**src/rtl/instr_fetch_stage.sv**
```systemverilog
// Fetch stage: owns the PC, handshakes with IMEM under a watchdog, and registers INSTR/IMM20 for decode.
// Optional macro IF_FETCH_CNT_EN adds o_fetch_cnt, a wrapping count of consumed instructions.
module instr_fetch_stage #(
    parameter logic [31:0] RESET_PC = 32'h0000_0000,
    parameter logic [31:0] PC_STEP  = 32'd4,
    parameter int unsigned TIMEOUT  = 8
) (
    input  logic        i_clk,
    input  logic        i_rst,
    output logic        o_imem_req,
    output logic [31:0] o_imem_addr,
    input  logic        i_imem_ack,
    input  logic [31:0] i_imem_rdata,
    input  logic        i_hold,
    input  logic        i_redirect,
    input  logic [31:0] i_redirect_pc,
    output logic [31:0] o_instr,
    output logic [31:0] o_instr_pc,
    output logic [19:0] o_imm20,
    output logic        o_instr_valid,
    output logic        o_fetch_err
`ifdef IF_FETCH_CNT_EN
    ,
    output logic [31:0] o_fetch_cnt
`endif
);

    localparam logic [1:0] S_IDLE  = 2'd0;
    localparam logic [1:0] S_FETCH = 2'd1;
    localparam logic [1:0] S_OUT   = 2'd2;
    localparam logic [1:0] S_ERR   = 2'd3;

    localparam logic [7:0] WAIT_LAST = 8'(TIMEOUT - 1);

    logic [1:0]  r_state;
    logic [31:0] r_pc;
    logic [31:0] r_instr;
    logic [31:0] r_instr_pc;
    logic [19:0] r_imm20;
    logic        r_valid;
    logic        r_err;
    logic [7:0]  r_wait_cnt;

    assign o_imem_req    = (r_state == S_FETCH);
    assign o_imem_addr   = r_pc;
    assign o_instr       = r_instr;
    assign o_instr_pc    = r_instr_pc;
    assign o_imm20       = r_imm20;
    assign o_instr_valid = r_valid;
    assign o_fetch_err   = r_err;

    // Redirect outranks everything but reset, so an ACK or HOLD arriving with it is dropped.
    always_ff @(posedge i_clk) begin
        if (i_rst) begin
            r_state    <= S_IDLE;
            r_pc       <= RESET_PC;
            r_instr    <= 32'd0;
            r_instr_pc <= 32'd0;
            r_imm20    <= 20'd0;
            r_valid    <= 1'b0;
            r_err      <= 1'b0;
            r_wait_cnt <= 8'd0;
        end else if (i_redirect) begin
            r_pc       <= i_redirect_pc;
            r_valid    <= 1'b0;
            r_err      <= 1'b0;
            r_wait_cnt <= 8'd0;
            r_state    <= S_FETCH;
        end else begin
            case (r_state)
                S_IDLE: begin
                    r_state <= S_FETCH;
                end
                S_FETCH: begin
                    if (i_imem_ack) begin
                        r_instr    <= i_imem_rdata;
                        r_imm20    <= i_imem_rdata[31:12];
                        r_instr_pc <= r_pc;
                        r_pc       <= r_pc + PC_STEP;
                        r_valid    <= 1'b1;
                        r_wait_cnt <= 8'd0;
                        r_state    <= S_OUT;
                    end else if (r_wait_cnt == WAIT_LAST) begin
                        r_err      <= 1'b1;
                        r_wait_cnt <= 8'd0;
                        r_state    <= S_ERR;
                    end else begin
                        r_wait_cnt <= r_wait_cnt + 8'd1;
                    end
                end
                S_OUT: begin
                    if (!i_hold) begin
                        r_valid <= 1'b0;
                        r_state <= S_FETCH;
                    end
                end
                S_ERR: begin
                    r_state <= S_ERR;
                end
                default: begin
                    r_state <= S_IDLE;
                end
            endcase
        end
    end

`ifdef IF_FETCH_CNT_EN
    logic        w_consume;
    logic [31:0] r_fetch_cnt;

    assign w_consume   = (r_state == S_OUT) && !i_hold && !i_redirect;
    assign o_fetch_cnt = r_fetch_cnt;

    // Only reset clears the count; redirects leave it alone.
    always_ff @(posedge i_clk) begin
        if (i_rst) begin
            r_fetch_cnt <= 32'd0;
        end else if (w_consume) begin
            r_fetch_cnt <= r_fetch_cnt + 32'd1;
        end
    end
`endif

endmodule

```
**config.mk**
```make
export PLATFORM = asap7
export DESIGN_NAME = instr_fetch_stage
export DESIGN_NICKNAME = d
export VERILOG_FILES = /design/src/rtl/instr_fetch_stage.sv
export SDC_FILE = /design/constraint.sdc
export NUM_CORES = 1
export LEC_CHECK = 0
export BUFFER_PORTS_ARGS = -buffer_cell BUFx4_ASAP7_75t_R
export CAP_MARGIN = 25
export CELL_PAD_IN_SITES_DETAIL_PLACEMENT = 0
export CELL_PAD_IN_SITES_GLOBAL_PLACEMENT = 2
export CORE_ASPECT_RATIO = 0.5
export CORE_MARGIN = 1.2
export CORE_UTILIZATION = 34
export CORNER = TC
export CTS_CLUSTER_SIZE = 30
export DETAILED_ROUTE_END_ITERATION = 8
export PLACE_DENSITY_LB_ADDON = 0.1
export SLEW_MARGIN = 10
export SYNTH_ARGS = -nofsm -noshare
export SYNTH_HDL_FRONTEND = slang
export SYNTH_SLANG_ARGS = --single-unit
```
**constraint.sdc**
```tcl
# times in ps, capacitances in fF
create_clock -name i_clk -period 675 [get_ports i_clk]
set_input_delay 67.5 -clock i_clk [delete_from_list [all_inputs] [get_ports i_clk]]
set_output_delay 67.5 -clock i_clk [all_outputs]
set_load 1 [all_outputs]
```
==> results of run 1 <==
## cells in the mapped netlist
library cell,count
OAI21x1,6
NOR3x1,2
AOI21x1,2
AND3x1,23
AO32x1,9
AO22x1,2
AOI211x1,3
BUFx6f,1
BUFx3,3
OA211x2,75
DFFHQNx1,108
INVx1,113
OR5x1,9
AOI22x1,1
OA21x2,11
AO221x1,5
OR4x2,1
NAND2x1,42
OR3x1,38
XOR2x2,2
AO21x1,11
AND2x2,20
BUFx2,56
OR4x1,16
NOR2x1,24
OR2x2,39
AND5x1,3
XNOR2x2,9
AND4x1,10
OAI22x1,1
## cell type report
cell class,instances,area (um^2)
Inverter,113,4.96
Clock inverter,2,0.175
Fill cell,1225,127
Clock buffer,13,2.36
Timing Repair Buffer,192,19.5
Tap cell,78,2.27
Multi-Input combinational cell,364,37.1
Sequential cell,108,31.5
## layer usage
metal / share of wire (%) / wire, um / vias to the layer above / GRT usage (%)
M6: 0 / 0 / 0 / 0
M4: 8.6 / 184 / 125 / 3.66
M2: 45 / 961 / 3396 / 20.3
M3: 42 / 888 / 378 / 13.6
M7: 0 / 0 / - / 0
M5: 4.5 / 95 / 0 / 2.65
M1: - / - / 2439 / -
## tightest hold or removal path: stages
cell     delay (ps)
BUFx4            22
AOI22x1          10
NOR2x1            9
## flip-flops by register name (all words and copies together), names as in the netlist
register,cells
o_instr_pc,32
o_instr_valid,1
o_imem_addr,32
o_instr,32
r_wait_cnt,8
r_state,2
o_fetch_err,1
## power by group through the flow
stage / Sequential, mW / Clock [mW] / Combinational, mW
3_5_place_dp: 0.217 / 0 / 0.0776
3_3_place_gp: 0.217 / 0 / 0.0775
5_1_grt: 0.210 / 0.147 / 0.0812
4_1_cts: 0.210 / 0.140 / 0.0779
2_1_floorplan: 0.215 / 0 / 0.0452
6_report: 0.210 / 0.137 / 0.0770
## worst paths after layout
check / startpoint / endpoint / cells after the start
max reg2reg: r_state[1] / o_instr[6] / 5
min: i_redirect_pc[7] / o_imem_addr[7] / 3
max: r_state[1] / o_instr[6] / 5
min reg2reg: o_fetch_err / o_fetch_err / 2
## cells by family after synthesis
| kind of cell | count (synthesis) | synth area share, % |
|---|---|---|
| buffers and inverters | 173 | 12.1 |
| and+or+nand+nor | 227 | 26.6 |
| xor gates and xnor gates | 11 | 2.26 |
| AOI/OAI and AO/OA | 126 | 18.7 |
| DFF | 108 | 40.3 |
==> results.txt, run 1 <==
r2r setup slk - 318 ps
Netlist cell types - 30
Setup TNS - 0 ps
Worst Skew - 3.58 ps
max-slew violations - 0
CTS tree - done
IO buf count - 187
routed vias - 6338
I/O pin cnt - 188
RePlAce Congestion - 0.536
crit path max fanout - 58
logic gate share of total power - 18.1%
CTS Root Cell - BUFx8
Switching Share - 25.1%
initial DRC count - 138
RSZ-0062 raised after global routing - false
final cell count without fillers - 870
DP Cell Count - 855
Critical Path Sink Type - flop
Pwr Total - 0.424 mW
Worst Hold Class - in -> reg
headroom to the max-slew limit - 28.1%
slew at the pin closest to its max-slew limit - 230 ps
share of cells above drive strength 1 - 46.1%
ant diodes - 0
Lkg Pwr - 99.4 nW
hold_buf cts - 0
Final #Nets - 857
sequential power share - 49.5%
Setup CP Type - reg -> reg
most frequent cells in the layout - BUFx4 (187), INVx1 (112), DFFHQNx1 (108)
core area - 225 um^2
Area Growth Syn to Fin - 25.4%
critical path data required time - 727 ps
Num CTS Buffers - 9
synth top area cells - DFFHQNx1 (40%), OA211x2 (11%), INVx1 (6.3%)
Max IR drop VDD - 1.81 mV
Power Density - 4330 nW/um^2
crit-path leading delay family - simple AND/OR/NAND/NOR gates
DRC viols - 0
Post-Synthesis Cell Area - 78.1 um^2
Internal Power - 0.318 mW
Cells after Synth - 645
commonest non-fill, non-tap cell in the layout - BUFx4
final worst path period share - 52.9%
clock slew at the register clock pins of the worst setup and hold paths - 20 ps
Resized Gates After CTS - 0
worst hold slack - 35.5 ps
Critical Path Source Type - flop
DR vias/cell - 7.29
Syn Nets - 714
CP cell instances - INVx1 > OR4x1 > BUFx3 > OR2x2 > OA211x2
setup slack after layout - 318 ps
register area share after synthesis - 40.3%
pre-CTS setup slack - 305 ps
latest clock arrival within the worst-skew pair - 58 ps
WL/cell - 2.45 um
status - completed
CP max stage delay - 80 ps
Period minus WS final - 357 ps
gr usage total - 8.15%
Clock Power Share - 32.4%
Starting Density - 34.7%
Die Span X - 23.8 um
Die H - 13.1 um
row count - 39
Yosys top cell by area - DFFHQNx1
Max Clk Rate - 2800 MHz
global-route wire length before repair - 3.20 mm
H-tree depth - 3
placement-stage cell area - 95.4 um^2
Buf/Inv on CP - 2
syn_area_per_cell - 0.121 um^2
CP max stage cell - DFFHQNx1
WL final - 2.13 mm
synth warn - 1
Final Instance Area - 97.9 um^2
Switch Pwr - 0.106 mW
Final Hold Fails - 0
total gr overflow - 0
max_cap viols - 0
full die area - 313 um^2
fin util - 43.5%
Synth top area share - 40.3%
Arr. time, crit path - 409 ps
Final setup viols - 0
Clock Path Buffers - 2
largest net degree at the start of global routing - 67
vias in the first global route - 5733
Num Clock Sinks - 108
drt first pass iters - 2
Antenna Nets Post-Route - 0
post-DP HPWL - 1.53 mm
Yosys reg bits - 108
post-CTS setup buffer count - 0
Power figures use the tool's default switching activity.
==> run 2, diff against run 1 <==
- CORE_UTILIZATION: 34 -> 32
- clock period: 675 -> 335 ps (I/O delays scaled with it)
==> results.txt, run 2 (synthesis gave the netlist of run 1 again) <==
status - completed
latest clock arrival within the worst-skew pair - 59 ps (about the same)
r2r setup slk - 35 ps (-284 ps)
Resized Gates After CTS - 0 (unchanged)
Max Clk Rate - 3230 MHz
hold path start - i_rst
post-DP HPWL - 1.58 mm (+3.3%)
Final Hold Fails - 0 (unchanged)
Num Clock Sinks - 108 (unchanged)
critical path data required time - 302 ps (-425 ps)
Fill cells - 1241 (+1.3%)
worst hold path depth - 2 (-1)
commonest non-fill, non-tap cell in the layout - BUFx4
setup slack after layout - 25.3 ps (-293 ps)
Lkg Pwr - 103 nW (+3.5%)
Worst Skew - 3.64 ps (+0.0623 ps)
crit path max fanout - 7 (-88%)
max_cap viols - 0 (unchanged)
pre-CTS setup slack - 40.6 ps (-265 ps)
clock slew at the register clock pins of the worst setup and hold paths - 19 ps (about the same)
Internal Power - 0.669 mW (+110%)
H-tree depth - 3 (unchanged)
Switch Pwr - 0.216 mW (+100%)
Period minus WS final - 310 ps
routed vias - 6366 (+0.44%)
CP cell instances - INVx1 > NAND2x1 > INVx1 > BUFx4
global-route wire length before repair - 3.23 mm (+0.72%)
ant diodes - 0 (unchanged)
CP dominant cell by count - INVx1
Switching Share - 24.4% (-0.71 points)
Final setup viols - 0 (unchanged)
Num CTS Buffers - 9 (unchanged)
Clock Power Share - 34.2% (+1.8 points)
full die area - 329 um^2 (+5.4%)
DR vias/cell - 7.18 (-1.5%)
Clock Path Buffers - 2 (unchanged)
total gr overflow - 0 (unchanged)
Setup TNS - 0 ps (unchanged)
Buf/Inv on CP - 3 (+1)
crit-path leading delay family - buffers and inverters
Pwr Total - 0.885 mW (+110%)
core area - 238 um^2 (+5.7%)
logic gate share of total power - 18.2% (about the same)
grt M4 use - 3.42% (-0.24 points)
sequential power share - 47.6% (-1.9 points)
worst hold slack - 9.88 ps (-25.6 ps)
row count - 40 (+2.6%)
R2R Path End - o_imem_addr[22]
max-slew violations - 0 (unchanged)
Worst R2R Start - o_imem_addr[12]
headroom to the max-slew limit - 58.2% (+30 points)
path depth of the worst reg2reg path - 5 (unchanged)
initial DRC count - 113 (-18%)
grt M3 use - 14.1% (+0.45 points)
CP max stage cell - DFFHQNx1
RSZ-0062 raised after global routing - false
Arr. time, crit path - 276 ps (-132 ps)
IO buf count - 187 (unchanged)
WL/cell - 2.46 um (+0.29%)
largest net degree at the start of global routing - 92 (+37%)
Die H - 13.4 um (+2.5%)
CP max stage delay - 74 ps (-7 ps)
DRC viols - 0 (unchanged)
Final #Nets - 871 (+1.6%)
Power Density - 8850 nW/um^2 (+100%)
Antenna Nets Post-Route - 0 (unchanged)
slew at the pin closest to its max-slew limit - 134 ps (-96.4 ps)
CTS Root Cell - BUFx8
Setup CP Type - reg -> out
share of cells above drive strength 1 - 47.1% (+1.0 points)
Area Growth Syn to Fin - 28.0%
RePlAce Congestion - 0.527 (-1.6%)
Max IR drop VDD - 4.68 mV (+160%)
Critical Path Sink Type - output port
Die Span X - 24.5 um (+2.8%)
final worst path period share - 92.4%
Worst Hold Class - in -> reg
WL final - 2.18 mm (+2.3%)
GR peak layer - M2
CTS tree - done
WHS Endpoint - o_imem_addr[3]
Starting Density - 32.8% (-1.9 points)
drt first pass iters - 4 (+2)
gr usage total - 7.97% (-0.18 points)
I/O pin cnt - 188 (unchanged)
M2 GRT Util - 19.3% (-1.1 points)
vias in the first global route - 5802 (+1.2%)
most frequent cells in the layout - BUFx4 (187), INVx1 (112), DFFHQNx1 (108)
Critical Path Source Type - flop
-- run 2: per-layer routing --
layer  up-vias  wire [um]
M1        2468          -
M2        3402        977
M3         362        928
M4         132        168
M5           2        104
M6           0          0
M7           -          0
-- run 2: worst max-delay path by stage --
stage | from | end | slack, ps | depth (start not counted)
final | r_state[0] | o_imem_req | 25 | 4
after global routing | r_state[0] | o_imem_req | 9 | 4
after CTS | r_state[0] | o_imem_req | 22 | 4
after detailed placement | o_imem_addr[12] | o_imem_addr[22] | 41 | 5
after global placement | o_imem_addr[12] | o_imem_addr[22] | 44 | 5
after floorplan | o_imem_addr[17] | o_imem_addr[31] | 53 | 5
-- run 2: per-stage QoR --
| step | utilization [%] | area (um^2) | instances |
|---|---|---|---|
| after global routing | 42.0 | 100 | 887 |
| after CTS | 42.0 | 100 | 887 |
| after detailed placement | 40.7 | 96.9 | 869 |
| final | 42.0 | 100 | 887 |
| after floorplan | - | 78.1 | 645 |
| after global placement | 40.7 | 96.9 | 869 |
-- run 2: cell type report --
| type | instances | area, um^2 | share of cell area, % |
|---|---|---|---|
| sequential | 108 | 31.5 | 31.5 |
| clock inverter | 1 | 0.0729 | 0.0729 |
| clock buffer | 15 | 2.83 | 2.83 |
| timing repair buffer | 206 | 21.1 | 21.1 |
| multi-input combinational | 364 | 37.1 | 37.2 |
| tap | 80 | 2.33 | 2.33 |
| inverter | 113 | 4.96 | 4.96 |
-- run 2: power by group through the flow --
stage / logic, mW / clock network (mW) / registers [mW]
after CTS: 0.163 / 0.309 / 0.421
after detailed placement: 0.162 / 0 / 0.436
after global placement: 0.162 / 0 / 0.436
final: 0.161 / 0.303 / 0.421
after floorplan: 0.0911 / 0 / 0.434
after global routing: 0.170 / 0.320 / 0.422
-- run 2: what timing repair did --
action	4_1_cts	5_1_grt
setup buffers	0	0
hold endpoints to repair	2	0
hold buffers	2	0
==> run 3, diff against run 2 <==
- BUFFER_PORTS_ARGS: -buffer_cell BUFx4_ASAP7_75t_R -> -buffer_cell BUFx2_ASAP7_75t_R
- PLACE_DENSITY: unset -> 0.78
- PLACE_DENSITY_LB_ADDON: 0.1 -> unset
==> results.txt, run 3 (synthesis gave the netlist of run 1 again) <==
status - completed
post-CTS setup buffer count - 0 (unchanged)
commonest non-fill, non-tap cell in the layout - BUFx2
Critical Path Sink Type - output port
clock slew at the register clock pins of the worst setup and hold paths - 20 ps (about the same)
CTS tree - done
Multi-input gate area - 37.1 um^2 (unchanged)
Num CTS Buffers - 9 (unchanged)
M4 WL - 151 um (-10%)
core area - 238 um^2 (unchanged)
Final Hold Fails - 0 (unchanged)
row count - 40 (unchanged)
setup slack after layout - 28.7 ps (+3.41 ps)
Setup CP Type - reg -> out
IO buf count - 187 (unchanged)
sequential power share - 51.2% (+3.6 points)
total gr overflow - 0 (unchanged)
Antenna Nets Post-Route - 0 (unchanged)
logic gate share of total power - 17.0% (-1.2 points)
gr usage total - 7.57% (-0.39 points)
DRC viols - 0 (unchanged)
Starting Density - 32.8% (unchanged)
most frequent cells in the layout - BUFx2 (190), INVx1 (112), DFFHQNx1 (108)
Die Span X - 24.5 um (unchanged)
WL final - 2.10 mm (-3.7%)
Die H - 13.4 um (unchanged)
Switching Share - 27.5% (+3.1 points)
M3 routed WL - 944 um (+1.7%)
final worst path period share - 91.4% (-1.0 points)
pre-CTS setup slack - 43.1 ps (+2.53 ps)
initial DRC count - 116 (+2.7%)
Critical Path Source Type - flop
Final #Nets - 874 (+0.34%)
latest clock arrival within the worst-skew pair - 58 ps (about the same)
I/O pin cnt - 188 (unchanged)
WL M2 - 845 um (-14%)
H-tree depth - 3 (unchanged)
Setup TNS - 0 ps (unchanged)
Worst Hold Class - in -> reg
Pwr Total - 0.822 mW (-7.1%)
CTS Root Cell - BUFx8
critical path data required time - 302 ps (about the same)
vias in the first global route - 5828 (+0.45%)
Arr. time, crit path - 273 ps (-3 ps)
slew at the pin closest to its max-slew limit - 116 ps (-17.7 ps)
Num Clock Sinks - 108 (unchanged)
Resized Gates After CTS - 0 (unchanged)
Max Clk Rate - 3260 MHz (+1.1%)
drt first pass iters - 4 (unchanged)
CP max stage cell - DFFHQNx1
RePlAce Congestion - 0.541 (+2.6%)
Max IR drop VDD - 4.24 mV (-9.3%)
CP max stage delay - 75 ps (about the same)
Power Density - 8700 nW/um^2 (-1.8%)
CP dominant cell by count - INVx1
Storage cell area - 31.5 um^2 (unchanged)
Final setup viols - 0 (unchanged)
full die area - 329 um^2 (unchanged)
CP cell instances - INVx1 > NAND2x1 > INVx1 > BUFx2
Clock Path Buffers - 2 (unchanged)
max_cap viols - 0 (unchanged)
share of cells above drive strength 1 - 47.3% (+0.20 points)
Buf/Inv on CP - 3 (unchanged)
global-route wire length before repair - 3.08 mm (-4.4%)
Lkg Pwr - 89.5 nW (-13%)
Top Metal Used - M5
crit path max fanout - 7 (unchanged)
RSZ-0062 raised after global routing - false
routed vias - 6407 (+0.64%)
WL/cell - 2.36 um (-4.0%)
Internal Power - 0.595 mW (-11%)
largest net degree at the start of global routing - 88 (-4.3%)
post-DP HPWL - 1.57 mm (-0.67%)
hold_buf cts - 2 (unchanged)
Worst Skew - 3.64 ps (-0.00697 ps)
crit-path leading delay family - buffers and inverters
ant diodes - 0 (unchanged)
DR vias/cell - 7.20 (+0.30%)
Switch Pwr - 0.226 mW (+4.8%)
Area Growth Syn to Fin - 21.0%
Clock Power Share - 31.8% (-2.4 points)
headroom to the max-slew limit - 63.8% (+5.5 points)
Period minus WS final - 306 ps (-3.41 ps)
max-slew violations - 0 (unchanged)
Fill cells - 1277 (+2.9%)
-- run 3: layout make-up --
class	count	area share, %
Clock buffer	11	1.96
Clock inverter	5	0.771
Inverter	113	5.25
Multi-Input combinational cell	364	39.3
Sequential cell	108	33.3
Tap cell	80	2.47
Timing Repair Buffer	209	16.9
-- run 3: stage by stage --
stage	area [um^2]	util, %	std cells	hold slack (ps)
floorplan	78.1	-	645	37.8
global placement	91.8	38.6	872	58.7
detailed placement	91.8	38.6	872	59.0
CTS	94.5	39.7	890	3.20
global route	94.5	39.7	890	1.64
finish	94.5	39.7	890	5.86
-- run 3: worst paths after layout --
path                          from              end  slack (ps)  depth (start not counted)
setup / recovery        r_state[0]       o_imem_req          29                          4
hold / removal    i_redirect_pc[0]   o_imem_addr[0]           6                          2
setup reg to reg    o_imem_addr[2]  o_imem_addr[22]          38                          5
hold reg to reg        o_fetch_err      o_fetch_err          68                          2
-- run 3: power groups by stage --
stage	Clock (mW)	Sequential, mW	Combinational [mW]
global route	0.280	0.422	0.147
finish	0.261	0.421	0.139
CTS	0.267	0.421	0.141
detailed placement	0	0.436	0.140
global placement	0	0.436	0.140
floorplan	0	0.434	0.0911
-- run 3: worst reg2reg max path, stage by stage (launching register included) --
cell	delay, ps
DFFHQNx1	65
OR4x2	58
OR3x1	59
OR5x1	60
AND2x2	25
OR3x1	26
-- run 3: layer usage --
layer	vias up	GRT usage, %
M1	2474	-
M2	3414	16.5
M3	352	14.3
M4	167	2.96
M5	0	3.53
M6	0	0
M7	-	0
